<file path="config.mk">
export PLATFORM = ihp-sg13g2
export DESIGN_NAME = axi_write_2to1_arbiter
export DESIGN_NICKNAME = d
export VERILOG_FILES = /design/src/rtl/axi_write_arb_pkg.sv /design/src/rtl/axi_write_2to1_arbiter_fifo.sv /design/src/rtl/axi_write_2to1_arbiter.sv
export SDC_FILE = /design/constraint.sdc
export NUM_CORES = 1
export LEC_CHECK = 0
export ABC_AREA = 0
export BUFFER_PORTS_ARGS = -buffer_cell sg13g2_buf_2
export CORE_ASPECT_RATIO = 0.7
export CORE_MARGIN = 20
export CORE_UTILIZATION = 42
export CTS_CLUSTER_SIZE = 4
export DETAILED_ROUTE_END_ITERATION = 6
export PLACE_DENSITY_LB_ADDON = 0.05
export SYNTH_ARGS = -nofsm -noshare
export SYNTH_HDL_FRONTEND = slang
export SYNTH_SLANG_ARGS = --single-unit
</file>
<file path="constraint.sdc">
create_clock -name aclk -period 1.4 [get_ports aclk]
set_input_delay 0.07 -clock aclk [delete_from_list [all_inputs] [get_ports aclk]]
set_output_delay 0.07 -clock aclk [all_outputs]
set_load 0.02 [all_outputs]
</file>
<file path="src/rtl/axi_write_arb_pkg.sv">
// Shared types and constants for the two-requester AXI4 write arbiter.
// Holds requester count/index width, the AW payload bundle and a one-hot helper.
package axi_write_arb_pkg;

    localparam int NUM_REQ   = 2;
    localparam int REQ_IDX_W = 1;
    localparam int AW_ADDR_W = 32;
    localparam int AW_ID_W   = 8;

    typedef struct packed {
        logic [AW_ADDR_W-1:0] addr;
        logic [2:0]           size;
        logic [7:0]           len;
        logic [1:0]           burst;
        logic [AW_ID_W-1:0]   id;
    } aw_payload_t;

    function automatic logic [NUM_REQ-1:0] req_onehot(
        input logic [REQ_IDX_W-1:0] idx
    );
        return NUM_REQ'(1) << idx;
    endfunction

endpackage

</file>
<file path="src/rtl/axi_write_2to1_arbiter_fifo.sv">
// Small FIFO of requester indices recording AW grant order.
// Ports: aclk/aresetn, push/push_data, pop, full, empty, head (oldest entry).
module axi_arb_index_fifo
    import axi_write_arb_pkg::*;
#(
    parameter int DEPTH = 4,
    parameter int WIDTH = REQ_IDX_W
) (
    input  logic             aclk,
    input  logic             aresetn,
    input  logic             push,
    input  logic [WIDTH-1:0] push_data,
    input  logic             pop,
    output logic             full,
    output logic             empty,
    output logic [WIDTH-1:0] head
);

    localparam int PTR_W = $clog2(DEPTH);

    logic [WIDTH-1:0] mem [DEPTH];
    logic [PTR_W-1:0] wptr;
    logic [PTR_W-1:0] rptr;
    logic [PTR_W:0]   count;
    logic             push_ok;
    logic             pop_ok;

    // Pop is evaluated against the current count, so a pop on a full
    // FIFO does not make room for a push in the same cycle.
    assign push_ok = push && !full;
    assign pop_ok  = pop && !empty;
    assign full    = (count == (PTR_W+1)'(DEPTH));
    assign empty   = (count == '0);
    assign head    = mem[rptr];

    always_ff @(posedge aclk) begin
        if (push_ok) begin
            mem[wptr] <= push_data;
        end
    end

    always_ff @(posedge aclk or negedge aresetn) begin
        if (!aresetn) begin
            wptr  <= '0;
            rptr  <= '0;
            count <= '0;
        end else begin
            if (push_ok) begin
                wptr <= wptr + 1'b1;
            end
            if (pop_ok) begin
                rptr <= rptr + 1'b1;
            end
            unique case ({push_ok, pop_ok})
                2'b10:   count <= count + 1'b1;
                2'b01:   count <= count - 1'b1;
                default: count <= count;
            endcase
        end
    end

endmodule

</file>
<file path="src/rtl/axi_write_2to1_arbiter.sv">
// Two-master to one-slave AXI4 write arbiter: round-robin AW with a
// registered output slot, W routed in grant order, B steered back by order.
// Ports: aclk/aresetn; s_axi_* per-requester slices (req 0 in low bits);
// m_axi_* single write port toward the width converter.
module axi_write_2to1_arbiter
    import axi_write_arb_pkg::*;
#(
    parameter int DATA_WIDTH      = 64,
    parameter int ADDR_WIDTH      = 32,
    parameter int ID_WIDTH        = 8,
    parameter int MAX_OUTSTANDING = 4
) (
    input  logic                            aclk,
    input  logic                            aresetn,

    input  logic [NUM_REQ*ADDR_WIDTH-1:0]   s_axi_awaddr,
    input  logic [NUM_REQ*3-1:0]            s_axi_awsize,
    input  logic [NUM_REQ*8-1:0]            s_axi_awlen,
    input  logic [NUM_REQ*2-1:0]            s_axi_awburst,
    input  logic [NUM_REQ*ID_WIDTH-1:0]     s_axi_awid,
    input  logic [NUM_REQ-1:0]              s_axi_awvalid,
    output logic [NUM_REQ-1:0]              s_axi_awready,

    input  logic [NUM_REQ*DATA_WIDTH-1:0]   s_axi_wdata,
    input  logic [NUM_REQ*DATA_WIDTH/8-1:0] s_axi_wstrb,
    input  logic [NUM_REQ-1:0]              s_axi_wlast,
    input  logic [NUM_REQ-1:0]              s_axi_wvalid,
    output logic [NUM_REQ-1:0]              s_axi_wready,

    output logic [ID_WIDTH-1:0]             s_axi_bid,
    output logic [1:0]                      s_axi_bresp,
    output logic [NUM_REQ-1:0]              s_axi_bvalid,
    input  logic [NUM_REQ-1:0]              s_axi_bready,

    output logic [ADDR_WIDTH-1:0]           m_axi_awaddr,
    output logic [2:0]                      m_axi_awsize,
    output logic [7:0]                      m_axi_awlen,
    output logic [1:0]                      m_axi_awburst,
    output logic [ID_WIDTH-1:0]             m_axi_awid,
    output logic                            m_axi_awvalid,
    input  logic                            m_axi_awready,

    output logic [DATA_WIDTH-1:0]           m_axi_wdata,
    output logic [DATA_WIDTH/8-1:0]         m_axi_wstrb,
    output logic                            m_axi_wlast,
    output logic                            m_axi_wvalid,
    input  logic                            m_axi_wready,

    input  logic [ID_WIDTH-1:0]             m_axi_bid,
    input  logic [1:0]                      m_axi_bresp,
    input  logic                            m_axi_bvalid,
    output logic                            m_axi_bready
);

    localparam int STRB_W = DATA_WIDTH / 8;

    logic                 slot_free;
    logic                 can_accept;
    logic                 aw_hs;
    logic                 w_pop;
    logic                 b_pop;
    logic                 wfull;
    logic                 wempty;
    logic                 bfull;
    logic                 bempty;
    logic [REQ_IDX_W-1:0] last_q;
    logic [REQ_IDX_W-1:0] gnt;
    logic [REQ_IDX_W-1:0] whead;
    logic [REQ_IDX_W-1:0] bhead;

    // The output slot can take a new request when it is empty or being
    // drained this cycle; both order FIFOs need room for the new entry.
    assign slot_free  = !m_axi_awvalid || m_axi_awready;
    assign can_accept = slot_free && !wfull && !bfull;

    // Round-robin: a contested cycle goes to whoever did not win last.
    always_comb begin
        gnt = '0;
        if (&s_axi_awvalid) begin
            gnt = ~last_q;
        end else begin
            gnt = REQ_IDX_W'(s_axi_awvalid[1]);
        end
    end

    assign s_axi_awready = can_accept ? (req_onehot(gnt) & s_axi_awvalid)
                                      : '0;
    assign aw_hs         = |(s_axi_awready & s_axi_awvalid);

    // Registered AW slot; a fresh grant may reload it in the same cycle
    // the converter takes the current one.
    always_ff @(posedge aclk or negedge aresetn) begin
        if (!aresetn) begin
            m_axi_awvalid <= 1'b0;
            m_axi_awaddr  <= '0;
            m_axi_awsize  <= '0;
            m_axi_awlen   <= '0;
            m_axi_awburst <= '0;
            m_axi_awid    <= '0;
            last_q        <= REQ_IDX_W'(1);
        end else if (aw_hs) begin
            m_axi_awvalid <= 1'b1;
            m_axi_awaddr  <= s_axi_awaddr[int'(gnt)*ADDR_WIDTH +: ADDR_WIDTH];
            m_axi_awsize  <= s_axi_awsize[int'(gnt)*3 +: 3];
            m_axi_awlen   <= s_axi_awlen[int'(gnt)*8 +: 8];
            m_axi_awburst <= s_axi_awburst[int'(gnt)*2 +: 2];
            m_axi_awid    <= s_axi_awid[int'(gnt)*ID_WIDTH +: ID_WIDTH];
            last_q        <= gnt;
        end else if (m_axi_awready) begin
            m_axi_awvalid <= 1'b0;
        end
    end

    // W path: only the requester at the head of the grant order is
    // connected; everyone else sees wready low until their turn.
    assign m_axi_wdata  = s_axi_wdata[int'(whead)*DATA_WIDTH +: DATA_WIDTH];
    assign m_axi_wstrb  = s_axi_wstrb[int'(whead)*STRB_W +: STRB_W];
    assign m_axi_wlast  = s_axi_wlast[whead];
    assign m_axi_wvalid = !wempty && s_axi_wvalid[whead];
    assign s_axi_wready = (!wempty && m_axi_wready) ? req_onehot(whead)
                                                    : '0;
    assign w_pop        = m_axi_wvalid && m_axi_wready && m_axi_wlast;

    // B path: the slave answers in AW order, so the B FIFO head names
    // the owner. A response with no outstanding burst is never accepted.
    assign s_axi_bid    = m_axi_bid;
    assign s_axi_bresp  = m_axi_bresp;
    assign s_axi_bvalid = (m_axi_bvalid && !bempty) ? req_onehot(bhead)
                                                    : '0;
    assign m_axi_bready = !bempty && s_axi_bready[bhead];
    assign b_pop        = m_axi_bvalid && m_axi_bready;

    axi_arb_index_fifo #(
        .DEPTH (MAX_OUTSTANDING),
        .WIDTH (REQ_IDX_W)
    ) u_w_order (
        .aclk      (aclk),
        .aresetn   (aresetn),
        .push      (aw_hs),
        .push_data (gnt),
        .pop       (w_pop),
        .full      (wfull),
        .empty     (wempty),
        .head      (whead)
    );

    axi_arb_index_fifo #(
        .DEPTH (MAX_OUTSTANDING),
        .WIDTH (REQ_IDX_W)
    ) u_b_order (
        .aclk      (aclk),
        .aresetn   (aresetn),
        .push      (aw_hs),
        .push_data (gnt),
        .pop       (b_pop),
        .full      (bfull),
        .empty     (bempty),
        .head      (bhead)
    );

endmodule

</file>
# Word level (Yosys, flattened, before mapping)
# Memories as Yosys holds them, arrays and structs flattened.
# Cells that the tools add are included.
dict set report word_totals {
  register_bits 69
  mem_bits_rw 8
  wordCells 89
  mem_count 2
}
dict set report op_classes {
  n_addsub 8
  multipliers 1
  n_lt_le_gt_ge 2
  eq_ne 6
  shift 10
  muxes 18
  bitwise 3
  n_reduce_logical 26
}
# name depth word_bits read_ports rd_clocked_by_memory_dff write_ports line_no
set mem_list {}
lappend mem_list {u_b_order.mem 4 1 1 0 1 axi_write_2to1_arbiter_fifo.sv:21} ;# logic [WIDTH-1:0] mem [DEPTH];
lappend mem_list {u_w_order.mem 4 1 1 0 1 axi_write_2to1_arbiter_fifo.sv:21}
# cell n
set op_table {}
lappend op_table {{128-bit by 8-bit indexed part select with 64-bit output} 1}
lappend op_table {{64-bit by 7-bit indexed part select with 32-bit output} 1}
lappend op_table {{16-bit by 5-bit indexed part select with 8-bit output} 3}
lappend op_table {{1-bit logical AND} 13}
lappend op_table {{1-bit two-way mux} 13}
lappend op_table {{3-bit case mux with 2 select lines} 2}
lappend op_table {{2-bit by 1-bit adder with 2-bit output (second input constant)} 4}
lappend op_table {{3-bit by 1-bit adder with 3-bit output (second input constant)} 2}
lappend op_table {{3-bit equality test (second input constant)} 2}
lappend op_table {{3-bit logical NOT} 2}
lappend op_table {{2-bit two-way mux} 3}
lappend op_table {{2-bit nonzero test} 3}
lappend op_table {{6-bit by 4-bit indexed part select with 3-bit output} 1}
lappend op_table {{1-bit by 1-bit left shift with 2-bit output (first input constant)} 3}
lappend op_table {{3-bit by 1-bit subtractor with 3-bit output (second input constant)} 2}
lappend op_table {{1-bit logical NOT} 5}
lappend op_table {{2-bit bitwise AND} 2}
lappend op_table {{2-bit by 1-bit equality test with 1-bit output (second input constant)} 2}
lappend op_table {{2-bit equality test (second input constant)} 2}
lappend op_table {{1-bit by 2-bit < comparator with 1-bit output (second input constant)} 2}
lappend op_table {{4-bit by 3-bit indexed part select with 2-bit output} 1}
lappend op_table {{1-bit by 2-bit multiplier with 3-bit output (second input constant)} 1}
lappend op_table {{2-bit AND reduction} 1}
lappend op_table {{2-bit OR reduction} 1}
lappend op_table {{other kinds (2)} 2}

# Longest topological paths before layout
# Gate-level depths: netlist of run 1.
dict set report depth {
  ltp_word 10
  ltp_mapped 9
  mapped_depth_nobuf 5
}

# Modules after synthesis
# From an unflattened synthesis of run 1, not the netlist that was laid out.
dict set report hier_totals {
  cells_unflattened 520
  area_unflattened_um2 8796.0
}
# module instances cells_per_inst area_each_um2 seq_area_each_um2
set modules_own_cells {}
lappend modules_own_cells {axi_write_2to1_arbiter 1 419 6762.1 2694.4}
lappend modules_own_cells {{axi_arb_index_fifo (u_w_order)} 1 50 1023.3 538.9}
lappend modules_own_cells {{axi_arb_index_fifo (u_b_order)} 1 51 1010.6 538.9}

# Least setup slack after synthesis of run 1
# No wires, ideal clock.
dict set report synth_path {
  kind {reg2reg}
  from {register u_w_order.rptr[0]}
  to {register u_w_order.count[1]}
  arrival_ns 1.062
  setup_slack_ns 0.216
  stages_incl_launch_ff 8
  n_path_buf 2
  period_less_slack_ns 1.184
  cell_sequence {dfrbpq_1 mux4_1 buf_4 mux2_1 or2_1 buf_4 mux2_1 xnor2_1}
}
dict set report synth_between {
  elab_chain_cells 9
  elab_cells_between_ends 13
  classes_between {2 x eq/ne; 5 x mux; 5 x reduce/logical; 1 x memory}
}
# element line_no
set synth_rtl {}
lappend synth_rtl {{start, declared} axi_write_2to1_arbiter_fifo.sv:23} ;# logic [PTR_W-1:0] rptr;
lappend synth_rtl {{start signal, assigned} axi_write_2to1_arbiter_fifo.sv:52} ;# rptr <= rptr + 1'b1;
lappend synth_rtl {{memory read 4 x 1 bit (*)} --}
lappend synth_rtl {{1-bit two-way mux (not written as such) (2 in a row)} axi_write_2to1_arbiter.sv:119} ;# assign m_axi_wvalid = !wempty && s_axi_wvalid[whead];
lappend synth_rtl {{1-bit logical AND} axi_write_2to1_arbiter.sv:119}
lappend synth_rtl {{1-bit logical AND} axi_write_2to1_arbiter.sv:122} ;# assign w_pop = m_axi_wvalid && m_axi_wready && m_axi_wlast;
lappend synth_rtl {{1-bit logical AND (*)} axi_write_2to1_arbiter.sv:122}
lappend synth_rtl {{1-bit logical AND (*)} axi_write_2to1_arbiter_fifo.sv:31} ;# assign pop_ok = pop && !empty;
lappend synth_rtl {{2-bit by 1-bit equality test with 1-bit output or 2-bit equality test (tied branches)} axi_write_2to1_arbiter_fifo.sv:54} ;# unique case ({push_ok, pop_ok})
lappend synth_rtl {{3-bit case mux with 2 select lines or 2-bit nonzero test (tied branches)} --}
lappend synth_rtl {{end signal, assigned} axi_write_2to1_arbiter_fifo.sv:55} ;# 2'b10: count <= count + 1'b1;
lappend synth_rtl {{end signal, assigned} axi_write_2to1_arbiter_fifo.sv:56} ;# 2'b01: count <= count - 1'b1;
lappend synth_rtl {{end signal, assigned} axi_write_2to1_arbiter_fifo.sv:57} ;# default: count <= count;
lappend synth_rtl {{end, declared} axi_write_2to1_arbiter_fifo.sv:24} ;# logic [PTR_W:0] count;
# Mark *: on every way between the ends. The rest lies on a longest branch, timed or not. The select of a mux whose other input is x is not followed.
# A chain may end at the register's enable or synchronous reset.

# Worst setup path in the final report of run 1
dict set report layout_path {
  from {register u_w_order.rptr[0]}
  to {output port m_axi_wdata[56]}
}
dict set report layout_between {
  elab_chain_cells 2
}
# element line_no
set layout_rtl {}
lappend layout_rtl {{memory read 4 x 1 bit} --}
lappend layout_rtl {{128-bit by 8-bit indexed part select with 64-bit output} axi_write_2to1_arbiter.sv:116} ;# assign m_axi_wdata = s_axi_wdata[int'(whead)*DATA_WIDTH +: DATA_WIDTH];
lappend layout_rtl {{end, declared} axi_write_2to1_arbiter.sv:43} ;# output logic [DATA_WIDTH-1:0] m_axi_wdata,
# No other way between the ends.

==> results of run 1 <==
[cell usage after synthesis]
master	n
buf_4	6
buf_1	27
mux4_1	2
o21ai_1	60
nor2b_1	3
xnor2_1	12
buf_2	15
mux2_1	83
and4_1	1
nor3_1	4
nand3b_1	2
nand2_2	1
a21o_1	3
nor4_2	1
nand2_1	64
nand2b_1	4
dfrbpq_1	77
and2_2	1
nor2b_2	1
nor2_2	1
a221oi_1	1
tiehi	1
and2_1	54
inv_1	7
or2_1	3
or3_1	1
a21oi_1	58
nor4_1	2
buf_8	2
nor2_1	7
and3_1	1
nand3_1	5
[layout by cell type, fill, tap and decap left out, drive strengths merged, types with 5 or more instances in the layout]
master,netlist,layout
o21ai,60,60
inv,7,10
and2,55,55
nand2,65,65
a21oi,58,58
buf,50,495
tiehi,1,8
xnor2,12,12
mux2,83,83
dfrbpq,77,77
nand3,5,5
nor2,8,8
dlygate4sd3,0,32
[worst max-delay path by stage]
stage | end | depth (start not counted)
after floorplan | u_w_order.count[1] | 7
after global placement | u_b_order.count[1] | 5
after detailed placement | m_axi_wdata[61] | 6
after CTS | m_axi_wdata[22] | 6
after global routing | m_axi_wdata[44] | 6
final | m_axi_wdata[56] | 6
[repair_timing]
item	CTS	global route
hold buffers	31	1
setup buffers	2	2
gates cloned	0	0
pin swaps	1	0
hold endpoints to repair	31	1
endpoints found under the setup margin	51	42
gates resized for setup	15	15
[per-stage QoR]
| stage | setup TNS, ps | instances | util [%] |
|---|---|---|---|
| 6_report | 0 | 997 | 72.81 |
| 3_3_place_gp | 0 | 941 | 64.34 |
| 2_1_floorplan | 0 | 517 | - |
| 4_1_cts | 0 | 994 | 71.56 |
| 5_1_grt | -35.42 | 997 | 72.81 |
| 3_5_place_dp | 0 | 941 | 64.34 |
[cells by family (layout without fill, tap and decap cells)]
family          Yosys count  count (layout)  synth area share (%)
mux                      85              85                 18.62
xor+xnor                 12              12                 2.050
flops                    77              77                 44.40
compound gates          122             122                 13.22
other cells               1               8               0.08543
buf+inv                  57             537                 5.938
simple gates            156             156                 15.68
[layer usage]
metal   up-vias  GRT usage (%)
Metal4        0         0.3697
Metal3      113          18.63
Metal1     2771              -
Metal5        -              0
Metal2     2467          29.73
[critical path, cell delays in order, from the launching register on]
cell	delay, ps
dfrbpq_2	200
mux4_1	260
buf_8	110
buf_16	80
buf_8	90
mux2_1	150
buf_2	110
[flip-flops by register name, indices dropped and copies added (netlist names), 3 cells and up]
signal	count
m_axi_awaddr	32
m_axi_awid	8
m_axi_awlen	8
u_b_order.mem	4
u_w_order.mem	4
m_axi_awsize	3
u_b_order.count	3
u_w_order.count	3
[power by group through the flow]
stage	registers [W]	clock network, W	logic, W
6_report	0.00485	0.00241	0.00787
5_1_grt	0.00493	0.00253	0.00837
4_1_cts	0.00486	0.00245	0.00744
3_5_place_dp	0.00488	0	0.00705
3_3_place_gp	0.00484	0	0.00690
2_1_floorplan	0.00519	0	0.00402
[cell type report]
type                    instances  area [sq um]
clock buffers                  17         749.3
clock inverters                 3         16.33
fillers                       887          5224
inverters                       7         38.10
multi-input cells             375          4215
flip-flops and latches         77          3774
tie cells                       8         58.06
repair buffers                510          5140
==> run summary, run 1 <==
Vias post-DR - 5351
Pleak - 459.2 nW
Top post-synthesis cells by area - dfrbpq_1 44%, mux2_1 18%, o21ai_1 6.4%, a21oi_1 6.2%, and2_1 5.8%
Metal3 WL - 13110 microns
Overall power consumption - 0.01513 W
Final worst slack - 39.71 ps
Max-fanout violation count - 1
Critical Path End Type - output pin
Total Wirelength - 30510 microns
Fraction of layout cells with a size suffix above 1 - 44.43%
Area leader, netlist - dfrbpq_1
First-pass GRT wire length - 43990 microns
Worst slack at placement - 128.6 ps
Port bufs - 397
Slew Viols, Final - 0
Area after DPL - 0.01236 sq mm
RSZ-0062 raised after global routing - true
Die ar. - 0.03339 sq mm
Largest net degree at the start of global routing - 17
Switching Share - 32.11%
Flop-to-flop setup slack - 140 ps
Root buf cell - buf_8
Crit path max fanout - 8
Ports - 418
Post-synthesis cell count - 510
Part of the power in registers - 32.1%
Power Density - 1081 mW/mm^2
Initial DRC count - 204
Critical path class - reg -> out
CTS Buf Count - 17
Highest metal used - Metal4
Min cycle time layout - 1360 ps
Gate power share - 52.0%
Yosys cell types - 32
DRC violations left - 0
Initial antenna violation count - 0
Number of maximum-capacitance violations - 0
Final Hold Viols - 0
Initial core utilization - 44.21%
Peak Freq - 735.1 MHz
Headroom to the max-slew limit - 90.01%
Failing checks - max-fanout violations
Clock Power Share - 15.9%
Worst hold path type - in -> async
Antenna viol nets, final - 0
CP required - 1330 ps
Internal power - 0.01027 W
Detailed Place HPWL - 26190 microns
Final setup vio count - 0
Hold slack - 5.772 ps
TAP cells - 0
Sequential fraction of the synthesis area - 44.40%
Core Region - 0.01921 sq mm
CP startpoint - u_w_order.rptr[0]
Total track usage - 11.87%
Rows - 30
Longest Clk Path Bufs - 2
Worst-margin pin slew - 250.4 ps
Grt ovf - 0
Worst-case reg-to-reg path depth - 6
Die Height - 159.0 microns
Cell Area, Synth - 0.008495 sq mm
Metal4 WL - 707 microns
Worst Setup Start Kind - register
Clock transition at path regs - 30 ps
DR WL/cell - 30.60 microns
Routability cong. - 0.6851
Syn Area/Cell - 16.66 sq um
CTS H-tree depth - 4
Period utilisation layout - 97.16%
Worst-Skew Late Latency - 290 ps
Skew final - 4.667 ps
DR vias/cell - 5.367
WL Metal2 - 16690 microns
Antenna Cells - 0
Post-synthesis register bit count - 77
WP data arrival - 1290 ps
NetSw - 0.004858 W
Area fraction of the dominant cell type after synthesis - 44.40%
TritonCTS clock tree - built
Final net count - 1269
Status - complete, but fails checks
Clk sinks - 77
FF-to-FF Start - u_w_order.rptr[0]
Pre-antenna DRT Iters - 4
Synth Warn # - 1
Die width - 210.0 microns
Area grow syn2layout - 64.69%
Worst vdd ir - 18330 uV
Vias in the first global route - 5708
Design area - 0.01399 sq mm
Reg2reg end - u_w_order.count[2]
Note: power is estimated with default switching activity, not from simulation.
==> run 2, diff against run 1 <==
--- a/config.mk
+++ b/config.mk
@@ -5,11 +5,11 @@
 export SDC_FILE = /design/constraint.sdc
 export NUM_CORES = 1
 export LEC_CHECK = 0
-export ABC_AREA = 0
+export ABC_AREA = 1
 export BUFFER_PORTS_ARGS = -buffer_cell sg13g2_buf_2
 export CORE_ASPECT_RATIO = 0.7
 export CORE_MARGIN = 20
-export CORE_UTILIZATION = 42
+export CORE_UTILIZATION = 38
 export CTS_CLUSTER_SIZE = 4
 export DETAILED_ROUTE_END_ITERATION = 6
 export PLACE_DENSITY_LB_ADDON = 0.05
==> constraint.sdc (replaced) <==
create_clock -name aclk -period 1.25 [get_ports aclk]
set_input_delay 0.0625 -clock aclk [delete_from_list [all_inputs] [get_ports aclk]]
set_output_delay 0.0625 -clock aclk [all_outputs]
set_load 0.02 [all_outputs]
==> run 2 against run 1 <==
  * The flow finishes with violations (max-fanout violations, negative setup slack)
  * First-iteration DRC count rose by 54%
  * Clock power rose by 13%
  * Area after synthesis fell by 0.53%
  * Final cell count rose by 5.6%
  * Cell area rose by 5.5%
  * Routed wire length rose by 12%
  * Hold slack improved by 1.4 ps
  * Sequential share of layout area fell by 1.3 points
  * Synthesized cell count rose by 6.7%
  * Setup slack got worse by 180 ps
  * Clock skew fell by 1.0 ps
  * Utilization fell by 4.1 points
==> run summary, run 2 <==
Status - complete, but fails checks
Failing checks - max-fanout violations, negative setup slack
Max reg flops - 32
Die ar. - 0.03596 sq mm
Slew Viols, Final - 0
Pleak - 574.1 nW
Yosys cell types - 25
Total track usage - 11.84%
Worst hold path type - in -> reg
Critical Path End Type - output pin
Die width - 218.2 microns
Area after DPL - 0.01261 sq mm
Area fraction of the dominant cell type after synthesis - 44.64%
Clock transition at path regs - 30 ps
Peak Freq - 721.2 MHz
Headroom to the max-slew limit - 91.21%
Core Region - 0.02148 sq mm
Routability cong. - 0.7388
Post-synthesis register bit count - 77
Skew final - 3.635 ps
Commonest non-fill, non-tap cell in the layout - buf_2
Syn Area/Cell - 15.53 sq um
Initial antenna violation count - 0
DR vias/cell - 5.541
Final worst slack - -136.6 ps
Post-synthesis cell count - 544
Period utilisation layout - 110.9%
Sequential fraction of the synthesis area - 44.64%
Ys flop type - dfrbpq_1
Largest Register - m_axi_awaddr
DRC violations left - 0
WP data arrival - 1320 ps
Antenna viol nets, final - 0
Worst-Skew Late Latency - 290 ps
Power Density - 1222 mW/mm^2
Worst slack at placement - -22.39 ps
Final net count - 1325
Synth Warn # - 1
Crit path max fanout - 8
Worst-margin pin slew - 220.4 ps
Vias in the first global route - 5605
TritonCTS clock tree - built
Max-fanout violation count - 1
Initial core utilization - 39.33%
TAP cells - 0
Vias post-DR - 5835
Layout filler cell count - 1017
Rows - 32
CP required - 1190 ps
Top post-synthesis cells by count - 77 x dfrbpq_1, 72 x mux2_1, 67 x o21ai_1, 64 x nor2_1, 57 x a21oi_1
Detailed Place HPWL - 28250 microns
Worst vdd ir - 13580 uV
Final Hold Viols - 0
Number of maximum-capacitance violations - 0
RSZ-0062 raised after global routing - true
Fraction of layout cells with a size suffix above 1 - 46.82%
Flop-to-flop setup slack - 10 ps
Top post-synthesis cells by area - dfrbpq_1 45%, mux2_1 15%, o21ai_1 7.2%, a21oi_1 6.1%, nand2b_1 6.0%
Core Util, Final - 68.70%
Longest Clk Path Bufs - 2
Grt ovf - 0
Area grow syn2layout - 74.66%
Worst Setup Start Kind - register
Initial DRC count - 315
Min cycle time layout - 1387 ps
Count leader, synth - dfrbpq_1
Total Wirelength - 34250 microns
Area leader, netlist - dfrbpq_1
Critical path class - reg -> out
Ports - 418
CTS Buf Count - 17
CP cell instances - inv_4 -> nand2_2 -> nand3_1 -> nand2_2 -> buf_8 -> buf_16 -> buf_16 -> mux2_1 -> buf_8
Largest net degree at the start of global routing - 17
First-pass GRT wire length - 46490 microns
Design area - 0.01476 sq mm
Final setup vio count - 72
CTS H-tree depth - 4
Antenna Cells - 0
Pre-antenna DRT Iters - 4
Largest registers - m_axi_awaddr: 32 flops, m_axi_awid: 8 flops, m_axi_awlen: 8 flops
Port bufs - 397
Slowest stage delay, CP - 210 ps
Clk sinks - 77
Commonest cells after routing, fill and taps aside - 375 x buf_2, 72 x mux2_1, 71 x dfrbpq_1
Die Height - 164.8 microns
Root buf cell - buf_8
DR WL/cell - 32.52 microns
Critical path's slowest cell - dfrbpq_2
Cell Area, Synth - 0.008450 sq mm
[run 2: cell count changes after synthesis, sizes merged, moves of 11 or more]
cell    before  now
nand2b       4   57
and2        55    1
nor2         8   65
mux2        83   72
nand3        5   20
inv          7   20
nand2       65   47
[run 2: worst paths after layout]
kind / start / endpoint / cells after the start
min: s_axi_awlen[13] / m_axi_awlen[5] / 3
min in group asynchronous: aresetn / u_b_order.rptr[0] / 1
max in group asynchronous: aresetn / m_axi_awsize[2] / 3
min reg2reg: u_b_order.mem[3] / u_b_order.mem[3] / 2
max: u_w_order.rptr[0] / m_axi_wdata[18] / 9
max reg2reg: u_w_order.rptr[0] / u_w_order.count[0] / 12
[run 2: repair_timing]
action | CTS | global route
hold endpoints to repair | 16 | 0
hold buffers | 16 | 0
endpoints found under the setup margin | 82 | 123
gates resized for setup | 69 | 35
pin swaps | 4 | 12
setup buffers | 9 | 23
[run 2: metal layers]
layer | track usage (%) | wire length (microns) | vias up
Metal1 | - | - | 2896
Metal2 | 30.55 | 18160 | 2739
Metal3 | 18.22 | 14550 | 194
Metal4 | 0.2538 | 1494 | 6
Metal5 | 0 | 48 | -
[run 2: critical path, delay by kind of cell, from the launching register on]
family	cells	cell delay (ps)
flops	1	210
buf+inv	5	410
mux	1	190
simple gates	3	220
[run 2: cell families after synthesis]
kind of cell | after synthesis | synth area share [%]
buffers and inverters | 65 | 5.819
AO/OA/AOI/OAI | 126 | 13.59
XOR/XNOR | 10 | 1.718
flip-flops | 77 | 44.64
multiplexers | 72 | 15.46
other | 1 | 0.08589
AND/OR/NAND/NOR | 193 | 18.68
[run 2: through the flow]
step	TNS (ps)	total power, W	instances	hold slack (ps)
final	-6869	0.01803	1053	7.147
after global routing	-12520	0.01887	1053	2.403
after CTS	-6569	0.01727	1032	0.4828
after detailed placement	-124.1	0.01325	987	125.1
after global placement	-29.42	0.01311	987	125.1
after floorplan	0	0.009860	551	159.5
[run 2: final cells by class]
class                      count  area, sq um  area share [%]
multi-input combinational    401         4229           28.66
sequential                    77         3783           25.63
tie                            8        58.06          0.3934
clock buffer                  17        749.3           5.077
clock inverter                 3        16.33          0.1106
timing repair buffer         527         5790           39.23
inverter                      20        132.5          0.8975
[run 2: report_power, final]
group	internal, W	switching (W)	total [W]
Sequential	0.00495	0.000425	0.00537
Combinational	0.00526	0.00466	0.00993
Clock	0.00192	0.000811	0.00273
Total	0.0121	0.00590	0.0180
==> run 3, diff against run 2 <==
--- a/config.mk
+++ b/config.mk
@@ -9,10 +9,12 @@
 export BUFFER_PORTS_ARGS = -buffer_cell sg13g2_buf_2
 export CORE_ASPECT_RATIO = 0.7
 export CORE_MARGIN = 20
-export CORE_UTILIZATION = 38
+export CORE_UTILIZATION = 40
+export CTS_BUF_LIST = sg13g2_buf_16
 export CTS_CLUSTER_SIZE = 4
 export DETAILED_ROUTE_END_ITERATION = 6
 export PLACE_DENSITY_LB_ADDON = 0.05
 export SYNTH_ARGS = -nofsm -noshare
 export SYNTH_HDL_FRONTEND = slang
+export SYNTH_HIERARCHICAL = 1
 export SYNTH_SLANG_ARGS = --single-unit
==> run 3 against run 2 <==
  * The flow still finishes with violations (max-fanout violations, negative setup slack)
  * Largest power group unchanged
  * Maximum frequency is 3.2% higher
  * Area after synthesis is 16% higher
  * First-iteration DRC count is 3.2% lower
  * Via count is 11% higher
  * Highest routed layer unchanged
  * Register-to-register slack worse by 60 ps
  * Critical endpoint is now m_axi_wdata[56]
  * Combinational power is 4% higher
  * Clock skew hardly changed
  * Sequential cell count stayed put
==> run summary, run 3 <==
Failing checks - max-fanout violations, negative setup slack
Initial DRC count - 305
Post-synthesis register bit count - 77
WP data arrival - 1280 ps
Area after DPL - 0.01369 sq mm
Clk sinks - 77
RSZ-0062 raised after global routing - true
Vias post-DR - 6488
Slew Viols, Final - 0
Final Hold Viols - 0
Max-fanout violation count - 1
Top post-synthesis cells by area - dfrbpq_1 38%, nand2_1 14%, mux2_1 13%, nand3_1 11%, nand2_2 7.2%
Rows - 34
Peak Freq - 744.6 MHz
Ports - 418
Worst-case reg-to-reg path depth - 13
Headroom to the max-slew limit - 90.05%
Reg2reg end - u_w_order/count[0]
Routability cong. - 0.7215
Critical Path End Type - output pin
Count leader, synth - nand2_1
Post-synthesis cell count - 682
TAP cells - 0
TritonCTS clock tree - built
Syn Area/Cell - 14.43 sq um
Final worst slack - -92.98 ps
CTS H-tree depth - 4
DR vias/cell - 5.461
First-pass GRT wire length - 52260 microns
Synth Warn # - 5
Final setup vio count - 68
Core Region - 0.02406 sq mm
Initial core utilization - 40.91%
Largest Register - m_axi_awaddr
Max reg flops - 32
DR WL/cell - 32.21 microns
Die Height - 171.2 microns
Port bufs - 397
DRC violations left - 0
Number of maximum-capacitance violations - 0
CTS Buf Count - 17
Antenna viol nets, final - 0
Longest Clk Path Bufs - 2
Crit path max fanout - 8
Finished Layout Cells - 1188
Commonest non-fill, non-tap cell in the layout - buf_2
Area fraction of the dominant cell type after synthesis - 38.32%
Area grow syn2layout - 58.67%
Worst vdd ir - 19620 uV
Hold path startpoint - s_axi_awaddr[7]
Design area - 0.01562 sq mm
Status - complete, but fails checks
Top post-synthesis cells by count - 194 x nand2_1, 114 x nand3_1, 77 x dfrbpq_1, 72 x mux2_1, 65 x nand2_2
Pleak - 664.9 nW
Fraction of layout cells with a size suffix above 1 - 48.57%
Root buf cell - buf_16
Worst-Skew Late Latency - 210 ps
Worst-margin pin slew - 249.4 ps
Dpl cells - 1142
Die width - 227.5 microns
Worst hold path type - in -> reg
Total track usage - 12.29%
Largest net degree at the start of global routing - 17
Cell Area, Synth - 0.009843 sq mm
Power Density - 1182 mW/mm^2
Pre-antenna DRT Iters - 5
Grt ovf - 0
Largest registers - m_axi_awaddr: 32 flops, m_axi_awid: 8 flops, m_axi_awlen: 8 flops
Commonest cells after routing, fill and taps aside - 386 x buf_2, 183 x nand2_1, 114 x nand3_1
Hold Path End - m_axi_awaddr[7]
Ys flop type - dfrbpq_1
Vias in the first global route - 6684
CP required - 1190 ps
Die ar. - 0.03896 sq mm
Total Wirelength - 38270 microns
Yosys cell types - 27
FF-to-FF Start - u_w_order/rptr[0]
Worst Setup Start Kind - register
Overall power consumption - 0.01847 W
Min cycle time layout - 1343 ps
Critical path class - reg -> out
Antenna Cells - 0
Area leader, netlist - dfrbpq_1
Flop-to-flop setup slack - -50 ps
Total negative slack - -3563 ps
Initial antenna violation count - 0
Sequential fraction of the synthesis area - 38.32%
Core Util, Final - 64.92%
Final net count - 1460
Hold Path Depth - 5
Detailed Place HPWL - 30950 microns
Period utilisation layout - 107.4%
Clock transition at path regs - 20 ps
Skew final - 3.974 ps
==> run 3: cell types whose count changed after synthesis, sizes merged, moves of 18 or more <==
cell,change
a21oi,-42
inv,+18
nand2,+212
nand2b,-56
nand3,+94
nor2,-52
o21ai,-56
==> run 3: power breakdown <==
| part | internal, W | switching, W |
|---|---|---|
| Sequential | 0.00497 | 0.000448 |
| Combinational | 0.00522 | 0.00505 |
| Clock | 0.00197 | 0.000810 |
| Total | 0.0122 | 0.00631 |
==> run 3: cell families (layout without fill, tap and decap cells) <==
logic type,Yosys count,in the layout,share of synthesized area (%)
AO/OA/AOI/OAI,28,28,2.727
XOR/XNOR,11,11,1.622
buffers and inverters,93,593,9.548
flip-flops,77,77,38.32
multiplexers,72,72,13.27
other,2,8,0.1475
AND/OR/NAND/NOR,399,399,34.36
==> run 3: per-stage QoR <==
stage,worst slack (ps),hold WS [ps]
final,-92.98,108.8
after detailed placement,-108.5,125.1
after global routing,-210.5,98.05
after floorplan,1.607,159.5
after global placement,-56.27,125.1
after CTS,-85.91,90.48
==> run 3: worst max path at each step <==
stage | start | endpoint | slack [ps] | cells past startpoint
6_report | u_w_order/rptr[0] | m_axi_wdata[56] | -90 | 8
5_1_grt | u_w_order/rptr[0] | m_axi_wdata[56] | -210 | 8
4_1_cts | u_w_order/rptr[0] | m_axi_wdata[54] | -90 | 8
3_5_place_dp | u_w_order/rptr[1] | u_w_order/count[0] | -110 | 12
3_3_place_gp | u_w_order/rptr[0] | m_axi_wdata[32] | -60 | 8
2_1_floorplan | u_w_order/count[1] | u_b_order/count[2] | 2 | 15
==> run 3: worst max-delay path: stages (launching register included) <==
cell and delay [ps]:
dfrbpq_2 200, inv_2 50, nand2_2 40, a22oi_1 140, buf_2 160, buf_8 110
buf_1 90, mux2_1 180, buf_4 110
==> run 3: cell type report <==
type / instances / area (sq um)
clock inverter: 3 / 16.33
timing repair buffer: 535 / 5525
fill: 1259 / 8441
sequential: 77 / 3785
multi-input combinational: 510 / 5235
inverter: 38 / 228.6
clock buffer: 17 / 771.1
tie: 8 / 58.06
==> run 3: repair_timing <==
action,4_1_cts,5_1_grt
pin swaps,8,23
endpoints found under the hold margin,0,0
setup buffers,16,10
setup endpoints to repair,80,144
hold buffers,0,0
gates resized for setup,74,56
==> run 3: routing by layer <==
metal / global-route usage [%] / vias to the layer above / wire, microns
Metal3: 21.72 / 174 / 19150
Metal5: 0.1963 / - / 169
Metal2: 27.31 / 3024 / 17650
Metal4: 0.5793 / 12 / 1300
Metal1: - / 3278 / -
